$ cat src/rtl/io_timer.sv
// rtl/io_timer.sv - memory-mapped prescaled countdown timer with sticky expiry status
module io_timer #(
    parameter int PRESCALE = 1000
) (
    input  logic        clock,
    input  logic        rst,
    input  logic        timercs,
    input  logic [1:0]  timeraddr,
    input  logic        timerread,
    input  logic        timerwrite,
    input  logic [15:0] timerwdata,
    output logic [15:0] timerrdata,
    output logic        timeout,
    output logic        running
);

    typedef enum logic {
        IDLE = 1'b0,
        RUN  = 1'b1
    } state_t;

    localparam logic [1:0]  ADDR_CTRL   = 2'd0;
    localparam logic [1:0]  ADDR_RELOAD = 2'd1;
    localparam logic [1:0]  ADDR_COUNT  = 2'd2;
    localparam logic [1:0]  ADDR_STATUS = 2'd3;
    localparam logic [15:0] PS_LAST     = 16'(PRESCALE - 1);

    state_t      state, state_n;
    logic        ctrl_en, ctrl_en_n;
    logic        ctrl_ar, ctrl_ar_n;
    logic [15:0] reload_q, reload_n;
    logic [15:0] count_q, count_n;
    logic [15:0] presc_q, presc_n;
    logic        expired_q, expired_n;
    logic [7:0]  miss_q, miss_n;
    logic        timeout_n;
    logic        expire;

    logic wr_ctrl, wr_reload, rd_status, stop_req, tick;

    assign wr_ctrl   = timercs && timerwrite && (timeraddr == ADDR_CTRL);
    assign wr_reload = timercs && timerwrite && (timeraddr == ADDR_RELOAD);
    assign rd_status = timercs && timerread  && (timeraddr == ADDR_STATUS);
    // A CTRL write with enable low pauses a running timer and cancels a pending start.
    assign stop_req  = wr_ctrl && !timerwdata[0];
    assign tick      = (presc_q == PS_LAST);
    assign running   = (state == RUN);

    // Register file, counters and FSM state.
    always_ff @(posedge clock or posedge rst) begin
        if (rst) begin
            state     <= IDLE;
            ctrl_en   <= 1'b0;
            ctrl_ar   <= 1'b0;
            reload_q  <= 16'h0000;
            count_q   <= 16'h0000;
            presc_q   <= 16'h0000;
            expired_q <= 1'b0;
            miss_q    <= 8'h00;
            timeout   <= 1'b0;
        end else begin
            state     <= state_n;
            ctrl_en   <= ctrl_en_n;
            ctrl_ar   <= ctrl_ar_n;
            reload_q  <= reload_n;
            count_q   <= count_n;
            presc_q   <= presc_n;
            expired_q <= expired_n;
            miss_q    <= miss_n;
            timeout   <= timeout_n;
        end
    end

    // Next-state: countdown, expiry handling, then bus writes which take priority.
    always_comb begin
        state_n   = state;
        ctrl_en_n = ctrl_en;
        ctrl_ar_n = ctrl_ar;
        reload_n  = reload_q;
        count_n   = count_q;
        presc_n   = presc_q;
        expired_n = expired_q;
        miss_n    = miss_q;
        timeout_n = 1'b0;
        expire    = 1'b0;

        if (rd_status) begin
            expired_n = 1'b0;
            miss_n    = 8'h00;
        end
        if (wr_reload) begin
            reload_n = timerwdata;
        end

        unique case (state)
            IDLE: begin
                if (ctrl_en && !stop_req) begin
                    presc_n = 16'h0000;
                    if (count_q != 16'h0000) begin
                        state_n = RUN;
                    end else if (reload_q != 16'h0000) begin
                        count_n = reload_q;
                        state_n = RUN;
                    end else begin
                        // Nothing to count: expire immediately without entering RUN.
                        expire    = 1'b1;
                        ctrl_en_n = 1'b0;
                    end
                end
            end
            RUN: begin
                if (stop_req) begin
                    // Pause: count and prescaler hold, any tick this edge is dropped.
                    state_n = IDLE;
                end else if (tick) begin
                    presc_n = 16'h0000;
                    if (count_q > 16'd1) begin
                        count_n = count_q - 16'd1;
                    end else begin
                        expire = 1'b1;
                        if (ctrl_ar && (reload_q != 16'h0000)) begin
                            count_n = reload_q;
                        end else begin
                            count_n   = 16'h0000;
                            state_n   = IDLE;
                            ctrl_en_n = 1'b0;
                        end
                    end
                end else begin
                    presc_n = presc_q + 16'd1;
                end
            end
            default: state_n = IDLE;
        endcase

        if (wr_ctrl) begin
            ctrl_en_n = timerwdata[0];
            ctrl_ar_n = timerwdata[1];
            if (timerwdata[2]) begin
                count_n = reload_q;
                presc_n = 16'h0000;
            end
        end

        // Expiry sets the flag even when STATUS is read on the same edge;
        // a miss is only counted against a flag nobody has consumed.
        if (expire) begin
            timeout_n = 1'b1;
            expired_n = 1'b1;
            if (expired_q && !rd_status && (miss_q != 8'hFF)) begin
                miss_n = miss_q + 8'd1;
            end
        end
    end

    // Combinational read mux so a single-cycle load sees data in the same cycle.
    always_comb begin
        timerrdata = 16'h0000;
        if (timercs && timerread) begin
            unique case (timeraddr)
                ADDR_CTRL:   timerrdata = {14'h0000, ctrl_ar, ctrl_en};
                ADDR_RELOAD: timerrdata = reload_q;
                ADDR_COUNT:  timerrdata = count_q;
                ADDR_STATUS: timerrdata = {miss_q, 6'b000000, running, expired_q};
                default:     timerrdata = 16'h0000;
            endcase
        end
    end

endmodule

$ cat config.mk
export PLATFORM = ihp-sg13g2
export DESIGN_NAME = io_timer
export DESIGN_NICKNAME = d
export VERILOG_FILES = /design/src/rtl/io_timer.sv
export SDC_FILE = /design/constraint.sdc
export NUM_CORES = 1
export LEC_CHECK = 0
export ABC_CLOCK_PERIOD_IN_PS = 2100
export BUFFER_PORTS_ARGS = -buffer_cell sg13g2_buf_2
export CORE_MARGIN = 20
export CORE_UTILIZATION = 45
export CTS_CLUSTER_SIZE = 6
export DETAILED_ROUTE_END_ITERATION = 10
export PLACE_DENSITY = 0.62
export SYNTH_ARGS = -nofsm -noshare
export SYNTH_HDL_FRONTEND = slang
export SYNTH_SLANG_ARGS = --single-unit
$ cat constraint.sdc
create_clock -name clock -period 2.1 [get_ports clock]
set_input_delay 0.42 -clock clock [delete_from_list [all_inputs] [get_ports clock]]
set_output_delay 0.42 -clock clock [all_outputs]
set_load 0.03 [all_outputs]
==> impl_metrics.csv, run 1 <==
group,metric,value,unit
setup_path,cp.required,2.31,ns
logic_synthesis,synthCells,445,
detailed_routing,viasPerCell,6.93,
placement,dp.cells,488,
clocking,clock_sinks,61,
floorplanning,die_h,166,um
clocking,cts_tree,"done",
setup_path,critPathCaptureType,"flip-flop",
pwr,power.total,3.71,mW
floorplanning,rows,32,
floorplanning,core_area,15200,sq um
pwr,ir_drop,10.2,mV
min_path,holdPathStages,3,
clocking,clock_path_buffers,2,
setup_path,path_cells,"or4_1 > or4_1 > nor3_1 > a22oi_1 > buf_2 > or3_1 > a21oi_1",
final_layout,final_cells,508,
detailed_routing,ant_nets,0,
clocking,clock_latency,0.34,ns
setup_path,rr_startpoint,"count_q[5]",
logic_synthesis,synth_area,7160,sq um
job,maxCapViolCount,0,
min_path,min_from,"timerwdata[13]",
outcome,violations,"fanout limit",
sta,hold_viol,0,
sta,period_needed,1.81,ns
placement,dpl.hpwl,11500,um
clocking,hold_buffers,0,
global_routing,grt_pass1_wl,23500,um
sta,relSlewSlack,0.808,
setup_path,start_kind,"flip-flop",
floorplanning,ios,41,
sta,finalCritPeriodShare,0.864,
global_routing,grt.overflow.total,0,
final_layout,final_nets,530,
logic_synthesis,syn_nets,468,
clocking,cts_resized,0,
sta,grt_setup_unrepaired,"no",
placement,routabilityCongestion,0.516,
sta,fmax,551,MHz
min_path,hold_path_end,"reload_q[13]",
final_layout,n_antenna_cell,0,
setup_path,crit_path_max_incr_delay,0.32,ns
global_routing,grt_pass1_vias,3638,
sta,finalSetupTns,0,ns
placement,io_buffers,40,
sta,clock_skew,0.00622,ns
sta,drv_slew,0,
setup_path,crit_arrival,2.02,ns
logic_synthesis,synth-seq-cells,61,
detailed_routing,metal2_length,7620,um
outcome,status,"finished, violations left",
setup_path,path_common_cell,"or4_1",
clocking,cts-buffers-inserted,17,
global_routing,grt.total_usage,0.0737,
detailed_routing,drt_pass1_iterations,5,
detailed_routing,vias,3518,
setup_path,r2r_slack,0.29,ns
setup_path,cp_max_fo,8,
logic_synthesis,yosysWarnings,1,
final_layout,drive_above_1_share,0.144,
detailed_routing,wl_metal4,756,um
detailed_routing,dr_wl_metal3,6430,um
detailed_routing,drtIter0Drc,281,
logic_synthesis,syn_area_per_cell,16.1,sq um
floorplanning,die_area,27600,sq um
detailed_routing,routed_wl,14800,um
logic_synthesis,ys_seq_area_frac,0.417,
placement,place_ws,0.281,ns
global_routing,grt_start_max_net_pins,17,
final_layout,n_fill_cell,884,
clocking,clk_pin_slew,0.03,ns
final_layout,area_growth,8.41,%
floorplanning,fp.dieW,166,um
clocking,cts_setup_buffers,0,
logic_synthesis,synth_cell_types,33,
setup_path,ff2ff_path_depth,7,
floorplanning,taps,0,
pwr,power.leakage,503,nW
setup_path,slowest_stage,"or4_1",
floorplanning,initial_core_util,0.471,
clocking,root_buffer,"buf_4",
sta,drv_fanout,1,
sta,fin_ws,0.286,ns
sta,finalSetupViolations,0,
min_path,min_path_type,"primary input to flip-flop",
detailed_routing,wl_per_cell,29.2,um
global_routing,grt_antenna_before_repair,0,
clocking,htreeDepth,4,
sta,worst-slew-pin-transition,0.481,ns
detailed_routing,drc_errors,0,
setup_path,r2r-end,"miss_q[5]",
setup_path,critical_path_class,"flip-flop to flip-flop",
pwr,powerDensity,478,nW/um^2
cells in the mapped netlist (all sizes together):
cell type  number  area share
a21o           20       0.035
inv            17       0.013
or3             6       0.011
and2           12       0.015
nor2           30       0.030
mux4            2       0.011
nand2b          6      0.0076
nand4          20       0.030
and4            2      0.0041
a21oi          26       0.033
o21ai          27       0.034
nor4           16       0.033
xor2            4      0.0081
nand3b          6       0.011
nor3           18       0.026
buf            40       0.069
nand3          23       0.029
nand2          32       0.032
or2             7      0.0089
a221oi          1      0.0020
and3            5      0.0089
a22oi          21       0.032
mux2           29       0.073
or4             8       0.017
nor2b           6      0.0076
dfrbpq         61        0.42
worst max path at each step:
stage                            start       endpoint  slack [ns]  depth (start not counted)
after floorplan                    rst     count_q[0]        0.40                          1
final                       count_q[5]      miss_q[5]        0.29                          7
after detailed placement  timeraddr[0]    count_q[12]        0.28                          9
after CTS                 timeraddr[1]  timerrdata[2]        0.30                          7
after global routing        count_q[5]      miss_q[5]        0.19                          7
after global placement    timeraddr[0]    count_q[12]        0.24                          9
final cells by class:
| class | instances | area (sq um) | area share |
|---|---|---|---|
| clock buffers | 17 | 392 | 0.0505 |
| clock inverters | 3 | 16.3 | 0.00210 |
| inverters | 17 | 92.5 | 0.0119 |
| multi-input cells | 327 | 3590 | 0.462 |
| flip-flops and latches | 61 | 2990 | 0.385 |
| repair buffers | 83 | 689 | 0.0888 |
registers in the layout (all words and copies together) (netlist names), 8 cells and up:
name,cells
count_q,16
presc_q,16
reload_q,16
miss_q,8
per-stage QoR:
stage                     instance area [sq um]   util  hold slack [ns]
after floorplan                            7160      -            0.285
after CTS                                  7760  0.510            0.227
after detailed placement                   7360  0.484            0.309
final                                      7760  0.510            0.240
after global placement                     7360  0.484            0.309
after global routing                       7760  0.510            0.222
where the power goes:
group          switching [mW]  internal, mW
Clock                   0.344         0.578
Sequential              0.203          1.89
Combinational           0.384         0.311
routing by layer:
metal,GRT usage,vias up,part of all wire
Metal5,0,-,0.0014
Metal2,0.185,1619,0.51
Metal3,0.116,118,0.43
Metal1,-,1779,-
Metal4,0.00276,2,0.051
worst max-delay path: cells and delay by family, from the launching register on:
family          cells  cell delay [ns]
flops               1             0.22
simple gates        4             0.96
buf+inv             1             0.18
compound gates      2             0.34
kinds of logic after synthesis:
family / Yosys count / synth area share
AOI/OAI and AO/OA: 95 / 0.136
xor gates and xnor gates: 4 / 0.00811
buffers and inverters: 57 / 0.0821
DFF: 61 / 0.417
muxes: 31 / 0.0841
and+or+nand+nor: 197 / 0.272
layout by cell type, fill, tap and decap left out, drive strengths merged, types with 16 or more instances in the layout:
cell type  Yosys  final
a21o          20     20
a21oi         26     26
a22oi         21     21
buf           40    100
dfrbpq        61     61
inv           17     20
mux2          29     29
nand2         32     32
nand3         23     23
nand4         20     20
nor2          30     30
nor3          18     18
nor4          16     16
o21ai         27     27
No activity file was read; power rests on OpenSTA's default activity.
==> run 2: changes to the inputs <==
Settings changed: SETUP_SLACK_MARGIN set to 0.4.
==> impl_metrics.csv, run 2 (synthesis results as in run 1) <==
group,metric,value,unit
setup_path,r2r-end,"miss_q[5]",
clocking,htreeDepth,4,
pwr,power.total,3.73,mW
sta,grt_setup_unrepaired,"no",
detailed_routing,ant_nets,0,
sta,worst-slew-pin-transition,0.491,ns
min_path,min_from,"timerwdata[13]",
floorplanning,initial_core_util,0.471,
pwr,ir_drop,8.66,mV
detailed_routing,routed_wl,15000,um
clocking,clock_sinks,61,
final_layout,final_cell_mix,"dfrbpq_1, buf_2, buf_1",
clocking,cts_tree,"done",
min_path,min_path_type,"primary input to flip-flop",
final_layout,n_antenna_cell,0,
setup_path,critical_path_class,"flip-flop to flip-flop",
min_path,hold_path_end,"reload_q[13]",
sta,period_needed,1.66,ns
global_routing,grt.total_usage,0.0738,
final_layout,drive_above_1_share,0.167,
floorplanning,die_area,27600,sq um
setup_path,path_buf_inv,2,
global_routing,grt_pass1_wl,23500,um
pwr,powerDensity,473,nW/um^2
setup_path,r2r_slack,0.44,ns
sta,hold_ws,0.244,ns
setup_path,crit_arrival,1.86,ns
clocking,cts-buffers-inserted,17,
final_layout,layout_commonest_cell,"dfrbpq_1",
placement,io_buffers,40,
sta,finalCritPeriodShare,0.789,
placement,dpl.hpwl,11500,um
detailed_routing,drt_pass1_iterations,5,
floorplanning,rows,32,
setup_path,cp_max_fo,8,
detailed_routing,viasPerCell,6.97,
setup_path,cp.required,2.30,ns
global_routing,grt_antenna_before_repair,0,
sta,drv_slew,0,
setup_path,start_kind,"flip-flop",
clocking,root_buffer,"buf_4",
setup_path,worst-path-stages,8,
detailed_routing,drtIter0Drc,276,
pwr,power.leakage,498,nW
clocking,clock_path_buffers,2,
sta,finalSetupViolations,0,
detailed_routing,drc_errors,0,
sta,clock_skew,0.00627,ns
clocking,clk_pin_slew,0.03,ns
global_routing,grt_start_max_net_pins,17,
global_routing,grt_pass1_vias,3643,
sta,fmax,604,MHz
outcome,violations,"fanout limit",
floorplanning,fp.dieW,166,um
final_layout,finish.instance_area,7880,sq um
setup_path,crit_path_max_incr_delay,0.28,ns
final_layout,area_growth,10.0,%
clocking,hold_buffers,0,
min_path,holdPathStages,3,
outcome,status,"finished, violations left",
setup_path,critPathCaptureType,"flip-flop",
setup_path,rr_startpoint,"reload_q[3]",
floorplanning,die_h,166,um
clocking,clock_latency,0.33,ns
final_layout,final_nets,537,
sta,hold_viol,0,
sta,finalSetupTns,0,ns
floorplanning,ios,41,
setup_path,path_delay_family,"simple AND/OR/NAND/NOR gates",
placement,placed_area,7360,sq um
setup_path,path_cells,"nor4_1 > nand4_1 > nor3_2 > a22oi_1 > buf_4 > buf_2 > or3_1 > a21oi_1",
placement,routabilityCongestion,0.516,
setup_path,slowest_stage,"nor4_1",
setup_path,ff2ff_path_depth,8,
job,maxCapViolCount,0,
global_routing,grt.overflow.total,0,
setup_path,cp-startpoint,"reload_q[3]",
final_layout,reg_top3,"count_q (16), presc_q (16), reload_q (16)",
sta,relSlewSlack,0.804,
floorplanning,core_area,15200,sq um
floorplanning,taps,0,
detailed_routing,wl_per_cell,29.1,um
sta,drv_fanout,1,
detailed_routing,vias,3590,
-- run 2: layer usage --
layer | track usage | up-vias | wire length [um]
Metal4 | 0.00276 | 0 | 899
Metal1 | - | 1792 | -
Metal5 | 0 | - | 0
Metal2 | 0.185 | 1655 | 7630
Metal3 | 0.116 | 143 | 6460
-- run 2: power by group --
part           switching [mW]  internal, mW  total (mW)
logic                   0.389         0.322       0.711
registers               0.205          1.89        2.10
clock network           0.341         0.577       0.919
total                   0.936          2.79        3.73
-- run 2: repair_timing --
action                     CTS  global route
pin swaps                    2             4
setup buffers                1             6
setup endpoints to repair   30            30
resized for setup            7             8
-- run 2: area by class of cell --
| class | count | area [sq um] |
|---|---|---|
| repair buffers | 90 | 787 |
| flip-flops and latches | 61 | 2990 |
| fillers | 879 | 7330 |
| clock inverters | 3 | 16.3 |
| clock buffers | 17 | 392 |
| multi-input cells | 327 | 3600 |
| inverters | 17 | 92.5 |
-- run 2: worst reg2reg max path: stages (launching register included) --
cell      delay (ns)
dfrbpq_1        0.24
nor4_1          0.28
nand4_1         0.27
nor3_2          0.17
a22oi_1         0.10
buf_4           0.11
buf_2           0.11
or3_1           0.16
a21oi_1         0.08
-- run 2: stage by stage --
stage	std cells	util	setup slack [ns]
floorplan	445	-	0.402
global placement	488	0.484	0.236
detailed placement	488	0.484	0.281
CTS	509	0.512	0.401
global route	515	0.518	0.382
finish	515	0.518	0.443
-- run 2: worst max-delay path by stage --
stage and to:
2_1_floorplan count_q[0], 3_3_place_gp count_q[12], 3_5_place_dp count_q[12], 4_1_cts count_q[14], 5_1_grt miss_q[5], 6_report miss_q[5]
==> run 3: changes to the inputs <==
Settings changed: ABC_CLOCK_PERIOD_IN_PS 2100 to 1400, PLACE_DENSITY 0.62 to 0.65.
Clock period 2.1 ns to 1.4 ns, I/O delays scaled along.
==> impl_metrics.csv, run 3 (synthesis results as in run 1) <==
group,metric,value,unit
outcome,status,"finished, violations left",
outcome,violations,"fanout limit, setup timing",
clocking,root_buffer,"buf_4",
setup_path,r2r_slack,-0.03,ns
final_layout,layout_commonest_cell,"buf_1",
sta,finalSetupViolations,21,
pwr,powerDensity,634,nW/um^2
detailed_routing,drtIter0Drc,307,
floorplanning,die_h,166,um
final_layout,final_cell_mix,"buf_1, buf_8, buf_2",
floorplanning,ios,41,
global_routing,grt_use_metal3,0.124,
setup_path,path_common_cell,"buf_8",
min_path,min_path_type,"primary input to flip-flop",
sta,grt_setup_unrepaired,"yes",
global_routing,grt_pass1_wl,28300,um
floorplanning,core_area,15200,sq um
setup_path,cp.required,1.62,ns
detailed_routing,viasPerCell,6.49,
placement,dpl.hpwl,13100,um
final_layout,area_growth,44.7,%
pwr,ir_drop,8.39,mV
detailed_routing,routed_wl,18200,um
global_routing,busiest_layer,"Metal2",
setup_path,rr_startpoint,"presc_q[0]",
setup_path,slowest_stage,"nor4_2",
final_layout,drive_above_1_share,0.359,
sta,hold_ws,0.108,ns
global_routing,grt.total_usage,0.0887,
setup_path,cp_max_fo,8,
floorplanning,die_area,27600,sq um
setup_path,path_cells,"buf_8 > and3_2 > nand3_1 > nor4_2 > a22oi_1 > buf_4 > buf_1 > buf_8 > inv_4 > a21o_1",
min_path,min_from,"timerwdata[13]",
setup_path,start_kind,"flip-flop",
floorplanning,fp.dieW,166,um
placement,routabilityCongestion,0.518,
setup_path,critical_path_class,"flip-flop to flip-flop",
final_layout,final_nets,679,
clocking,cts-buffers-inserted,17,
placement,placed_area,8270,sq um
final_layout,n_antenna_cell,0,
sta,period_needed,1.43,ns
final_layout,reg_top3,"count_q (16), presc_q (16), reload_q (16)",
clocking,clock_latency,0.34,ns
floorplanning,taps,0,
final_layout,final_cells,665,
clocking,clock_sinks,61,
clocking,htreeDepth,4,
job,maxCapViolCount,0,
setup_path,crit_path_max_incr_delay,0.21,ns
clocking,hold_buffers,0,
final_layout,finish.instance_area,10400,sq um
setup_path,r2r-end,"expired_q",
sta,drv_fanout,1,
sta,fmax,698,MHz
setup_path,crit_arrival,1.65,ns
global_routing,metal2_usage,0.244,
detailed_routing,drt_pass1_iterations,4,
global_routing,grt_antenna_before_repair,0,
detailed_routing,vias,4313,
setup_path,ff2ff_path_depth,10,
pwr,power.leakage,403,nW
global_routing,grt_pass1_vias,4189,
sta,hold_viol,0,
setup_path,crit_end,"expired_q",
sta,relSlewSlack,0.899,
global_routing,use_metal4,0.00146,
clocking,cts_tree,"done",
sta,worst-slew-pin-transition,0.252,ns
placement,io_buffers,40,
sta,finalCritPeriodShare,1.02,
global_routing,grt_start_max_net_pins,17,
detailed_routing,ant_nets,0,
sta,clock_skew,0.00533,ns
floorplanning,initial_core_util,0.471,
detailed_routing,drc_errors,0,
placement,place_ws,-0.104,ns
floorplanning,rows,32,
sta,drv_slew,0,
detailed_routing,wl_per_cell,27.4,um
setup_path,critPathCaptureType,"flip-flop",
clocking,clk_pin_slew,0.03,ns
final_layout,final_util,0.681,
sta,fin_ws,-0.0317,ns
placement,dp.cells,581,
clocking,clock_path_buffers,2,
global_routing,grt.overflow.total,0,
setup_path,cp-startpoint,"presc_q[0]",
==> run 3: cell count changes in the layout (fill, tap and decap cells not counted), moves of 9 or more <==
| cell | change |
|---|---|
| dfrbpq_2 | +22 |
| buf_2 | +16 |
| nor2_1 | -19 |
| dfrbpq_1 | -22 |
| a21oi_2 | +9 |
| a21oi_1 | -9 |
| nor2_2 | +19 |
| buf_8 | +51 |
| buf_1 | +77 |
==> run 3: final cells by class <==
cell class | count | area, sq um
clock buffers | 25 | 450
clock inverters | 3 | 16.3
fillers | 689 | 4850
inverters | 17 | 122
multi-input cells | 327 | 3870
flip-flops and latches | 61 | 3030
repair buffers | 232 | 2880
==> run 3: critical path: cells and delay by family, from the launching register on <==
family	cells	cell delay [ns]
and+or+nand+nor	3	0.50
DFF	1	0.19
AOI/OAI and AO/OA	2	0.24
buffers and inverters	5	0.38
==> run 3: power breakdown <==
group	internal [mW]	switching (mW)	total, mW
Sequential	2.86	0.173	3.04
Clock	0.931	0.535	1.47
Combinational	1.09	0.978	2.07
Total	4.88	1.69	6.57
==> run 3: timing repair <==
action                                  4_1_cts  5_1_grt
setup buffers                                31       25
pin swaps                                    62       50
endpoints found under the setup margin       69       75
gates resized for setup                     144       54
==> run 3: how the worst min path moves through the flow <==
stage                        end  slack, ns  cells past startpoint
finish              reload_q[13]       0.11                      3
global placement       miss_q[6]       0.32                      2
floorplan              miss_q[6]       0.29                      2
detailed placement     miss_q[6]       0.32                      2
CTS                 reload_q[13]       0.09                      3
global route        reload_q[13]       0.08                      3
==> run 3: per-layer routing <==
metal / wire (um) / share of wire / vias to the layer above
Metal4: 1100 / 0.060 / 0
Metal5: 0 / 0 / -
Metal3: 7160 / 0.39 / 191
Metal1: - / - / 2105
Metal2: 9990 / 0.55 / 2017
==> run 3: per-stage QoR <==
step                      setup TNS [ns]  total power, mW
after floorplan                   -0.328             4.02
after global placement            -0.747             4.42
after detailed placement           -1.20             4.45
after CTS                       -0.00685             6.37
after global routing               -2.62             6.82
final                             -0.298             6.57
